<file path="config.mk">
export PLATFORM = asap7
export DESIGN_NAME = wide_add_sequencer
export DESIGN_NICKNAME = d
export VERILOG_FILES = /design/src/rtl/wide_add_sequencer_pkg.sv /design/src/rtl/adder_64bit.sv /design/src/rtl/wide_add_sequencer.sv
export SDC_FILE = /design/constraint.sdc
export NUM_CORES = 2
export LEC_CHECK = 0
export ABC_AREA = 1
export BUFFER_PORTS_ARGS = -buffer_cell BUFx4_ASAP7_75t_R
export CORE_ASPECT_RATIO = 1.25
export CORE_MARGIN = 0.5
export CORE_UTILIZATION = 45
export CORNER = WC
export CTS_BUF_LIST = BUFx4_ASAP7_75t_R
export DETAILED_ROUTE_END_ITERATION = 8
export PLACE_DENSITY = 0.67
export SETUP_SLACK_MARGIN = 10.0
export SYNTH_ARGS = -nofsm -noshare
export SYNTH_HDL_FRONTEND = slang
export SYNTH_SLANG_ARGS = --single-unit
</file>
<file path="constraint.sdc">
# times in ps, capacitances in fF
create_clock -name clk -period 2010 [get_ports clk]
set_input_delay 201 -clock clk [delete_from_list [all_inputs] [get_ports clk]]
set_output_delay 201 -clock clk [all_outputs]
set_load 0.5 [all_outputs]
</file>
<file path="src/rtl/wide_add_sequencer_pkg.sv">
// Shared constants for the multi-word add/subtract sequencer.
// State encodings are plain constants so older tools and waveform scripts can match them.
package wide_add_sequencer_pkg;

   localparam int WORD_W = 64;

   typedef logic [WORD_W-1:0] word_t;

   localparam logic [1:0] IDLE = 2'd0;
   localparam logic [1:0] RUN  = 2'd1;
   localparam logic [1:0] DONE = 2'd2;

endpackage

</file>
<file path="src/rtl/adder_64bit.sv">
// Purely combinational 64-bit adder with carry in and carry out.
// The sequencer reuses this single instance once per operand word.
module adder_64bit
   import wide_add_sequencer_pkg::*;
(
   input  logic [WORD_W-1:0] a,
   input  logic [WORD_W-1:0] b,
   input  logic              cin,
   output logic [WORD_W-1:0] sum,
   output logic              cout
);

   assign {cout, sum} = {1'b0, a} + {1'b0, b} + {{WORD_W{1'b0}}, cin};

endmodule

</file>
<file path="src/rtl/wide_add_sequencer.sv">
// Wide add/subtract built from one 64-bit adder, one word per cycle, LSW first.
// Operands are captured on acceptance so the producer may change them during the run.
module wide_add_sequencer
   import wide_add_sequencer_pkg::*;
#(
   parameter  int WORDS = 4,
   localparam int IDXW  = $clog2(WORDS)
) (
   input  logic                    clk,
   input  logic                    rst_n,
   input  logic                    in_valid,
   output logic                    in_ready,
   input  logic                    op_sub,
   input  logic [WORDS*WORD_W-1:0] a,
   input  logic [WORDS*WORD_W-1:0] b,
   output logic                    out_valid,
   input  logic                    out_ready,
   output logic [WORDS*WORD_W-1:0] sum,
   output logic                    cout
);

   logic [1:0]              state;
   logic [IDXW-1:0]         idx;
   logic                    carry;
   logic                    sub_reg;
   logic [WORDS*WORD_W-1:0] a_reg;
   logic [WORDS*WORD_W-1:0] b_reg;
   word_t                   add_a;
   word_t                   add_b;
   word_t                   add_sum;
   logic                    add_cout;
   logic                    last_word;

   assign in_ready  = (state == IDLE);
   assign last_word = (idx == IDXW'(WORDS - 1));

   // Subtraction feeds the inverted B word; the +1 comes from the carry seeded at acceptance.
   always_comb begin
      add_a = a_reg[WORD_W*int'(idx) +: WORD_W];
      add_b = b_reg[WORD_W*int'(idx) +: WORD_W];
      if (sub_reg) begin
         add_b = ~add_b;
      end
   end

   adder_64bit u_adder (
      .a    (add_a),
      .b    (add_b),
      .cin  (carry),
      .sum  (add_sum),
      .cout (add_cout)
   );

   always_ff @(posedge clk) begin
      if (!rst_n) begin
         state     <= IDLE;
         idx       <= '0;
         carry     <= 1'b0;
         sub_reg   <= 1'b0;
         a_reg     <= '0;
         b_reg     <= '0;
         sum       <= '0;
         cout      <= 1'b0;
         out_valid <= 1'b0;
      end else begin
         case (state)
            IDLE: begin
               if (in_valid) begin
                  a_reg   <= a;
                  b_reg   <= b;
                  sub_reg <= op_sub;
                  idx     <= '0;
                  carry   <= op_sub;
                  state   <= RUN;
               end
            end
            RUN: begin
               sum[WORD_W*int'(idx) +: WORD_W] <= add_sum;
               carry                           <= add_cout;
               if (last_word) begin
                  cout      <= add_cout;
                  out_valid <= 1'b1;
                  idx       <= '0;
                  state     <= DONE;
               end else begin
                  idx <= idx + IDXW'(1);
               end
            end
            DONE: begin
               if (out_ready) begin
                  out_valid <= 1'b0;
                  state     <= IDLE;
               end
            end
            default: begin
               state <= IDLE;
            end
         endcase
      end
   end

endmodule

</file>
==> out/metrics.yaml <==
drt-wirelength-per-cell_um: 3.100
drc: 0
seq_area_frac_synth: 0.3150
cts.path.max_buffers: 3
critPathRequiredTime_ps: 2165
drv_cap: 0
ff2ff_setup_slack_ps: 733
first_iter_violations: 1627
seq_power_share: 0.410
clk_latency_ps: 197
cp_slowest_cell: "BUFx2"
hold_viol: 0
rsz0062_at_grt: "no"
grt_pass1_wl_um: 29760
cp.arrival_ps: 1432
start_util: 0.4517
power_density_nw_per_um2: 1294
ant_nets: 0
drt-pass1-iter-count: 4
crit_buf_inv: 7
die_h_um: 45.67
cp_common_cell: "INVx1"
status: "finished clean"
overflow: 0
m2Wirelength_um: 7672
syn-num-nets: 6635
num_vias: 54363
yosys.cell_types.count: 44
fillCellCount: 8243
design_area_um2: 771.6
power_frac_clock: 0.274
fin_tns_setup_ps: 0
hpwl_um: 16060
critPathMaxStageDelay_ps: 159
crit_type: "register to register"
p_comb_frac: 0.316
cts_tree: "done"
yosysTopAreaCellShare: 0.3150
yosysWarningCount: 1
antennaDiodeCount: 0
cp-start-kind: "register"
fin_hold_ws_ps: 62.15
post_dp_cell_area_um2: 748.8
dr_wl_m4_um: 3174
power.leakage_nw: 9759
cts_made_buffers: 139
period_minus_slack_ps: 1277
avgSynthCellArea_um2: 0.1174
dieArea_um2: 1678
syn_to_final_growth_pct: 7.417
synth_area_leaders: "DFFHQNx1 32%, AOI21x1 9.0%, BUFx2 7.7%"
p_int_uw: 657.9
switchingPower_uw: 331.1
post-cts-setup-buffers: 0
worst_pin_slew_ps: 302.5
slew_headroom: 0.05472
grt_util_all_layers: 0.1455
hold_class: "primary input to register"
ios: 776
drv_slew: 0
path_clk_slew_ps: 26
h-tree-depth: 4
worstPathMaxFanout: 50
clock_skew_ps: 19.91
vias_per_cell: 8.061
cpLargestDelayFamily: "buffers and inverters"
cts_num_sinks: 776
critPathCaptureType: "register"
syn-cell-area_um2: 718.3
setup_violations: 0
register_area_um2: 226.4
fin_crit_sh: 0.6355
utilization: 0.4852
drive_gt1_frac: 0.2932
first_global_vias: 47716
grt_max_degree: 106
syn_inst: 6116
synthArstFlopShare: 0
portBuffers: 775
nets: 6766
rows: 165
die_w_um: 36.73
ctsResizeCount: 0
yosysTopAreaCell: "DFFHQNx1"
crit_path_cell_trace: "BUFx5 -> NOR2x2 -> BUFx2 -> BUFx5 -> AOI22x1 -> NAND3x1 -> AOI21x1 -> NOR2x1 -> INVx1 -> AND2x2 -> NAND2x2 -> INVx1 -> NAND2x2 -> NOR2x1 -> NAND2x1 -> INVx1 -> OAI21x1 -> INVx1 -> OAI21x1 -> NAND2x2 -> AOI21x1"
gp_congestion: 0.6210
core_area_um2: 1590
multiInputGateArea_um2: 380.9
synth_ff_type: "DFFHQNx1"
max_freq_ghz: 0.7828
synth.most_common_cell: "INVx1"
m3WireLength_um: 9415
cts-root-buf: "BUFx4"
postRouteWirelength_um: 20910
synthTopCellsByCount: "951 x INVx1, 776 x DFFHQNx1, 761 x BUFx2"
cts_hold_buf: 0
synth_seq_cells: 776
ir_drop_mv: 0.4668
p_sw_frac: 0.3315
==> kinds of logic (layout without fill, tap and decap cells) <==
| family | after synthesis | count (layout) | share of synthesized area |
|---|---|---|---|
| adder cells (fa/ha/maj) | 2 | 2 | 0.0005683 |
| XOR/XNOR | 66 | 66 | 0.01482 |
| AO/OA/AOI/OAI | 1897 | 1897 | 0.2958 |
| AND/OR/NAND/NOR | 1543 | 1543 | 0.2190 |
| flip-flops | 776 | 776 | 0.3150 |
| buffers and inverters | 1832 | 2047 | 0.1548 |
==> path summary, 6_finish.rpt <==
path,startpoint,end,depth (start not counted)
worst max-delay path,idx[0],sum[54],21
worst min-delay path,out_ready,out_valid,3
worst max register to register,idx[0],sum[54],21
worst min register to register,sum[65],sum[65],1
==> layout by cell type (no fill, tap or decap), types with 6 or more instances in the layout <==
cell type    n
AND2x2     177
AND3x1      22
AND4x1       8
AO21x1     461
AO22x1       6
AOI21x1    552
AOI22x1    118
BUFx2       11
BUFx3       10
BUFx4      972
BUFx5       28
BUFx6f       7
DFFHQNx1   773
INVx1      943
INVx2       52
INVx3       10
INVx4        6
NAND2x1    262
NAND2x2     36
NAND3x1    148
NOR2x1     429
NOR2x2      39
NOR3x1       6
OA211x2    400
OA21x2      20
OAI21x1    293
OAI22x1     43
OR4x1      399
XNOR2x2      6
XOR2x2      56
==> routing by layer <==
metal | global-route usage | share of wire | vias to the layer above
M7 | 0.001112 | 0.00091 | -
M6 | 0 | 0 | 2
M5 | 0.03167 | 0.030 | 4
M4 | 0.06484 | 0.15 | 532
M3 | 0.2703 | 0.45 | 4237
M2 | 0.3477 | 0.37 | 29273
M1 | - | - | 20315
==> power by group through the flow <==
stage          clock (mW)  combinational (mW)  sequential, mW
4_1_cts             0.275               0.313           0.410
3_5_place_dp            0               0.312           0.422
5_1_grt             0.289               0.328           0.411
3_3_place_gp            0               0.310           0.421
2_1_floorplan           0               0.261           0.419
6_report            0.274               0.315           0.410
==> through the flow <==
| step | power, mW | instances | setup WS, ps |
|---|---|---|---|
| 2_1_floorplan | 0.6798 | 6116 | 1188 |
| 3_5_place_dp | 0.7339 | 6517 | 765.6 |
| 5_1_grt | 1.027 | 6744 | 691.8 |
| 3_3_place_gp | 0.7316 | 6517 | 769.3 |
| 6_report | 0.9987 | 6744 | 732.5 |
| 4_1_cts | 0.9970 | 6742 | 749.8 |
==> worst register-to-register path: cells and delay by family (launching register included) <==
family	cells	stage delay, ps
buf+inv	7	497
simple gates	9	422
compound gates	5	201
flops	1	120
==> area by class of cell <==
class | instances | share of cell area
Clock inverter | 27 | 0.002343
Inverter | 989 | 0.05743
Timing Repair Buffer | 833 | 0.1114
Clock buffer | 198 | 0.02619
Tap cell | 413 | 0.01561
Sequential cell | 776 | 0.2934
Multi-Input combinational cell | 3508 | 0.4936
Power figures use the tool's default switching activity.
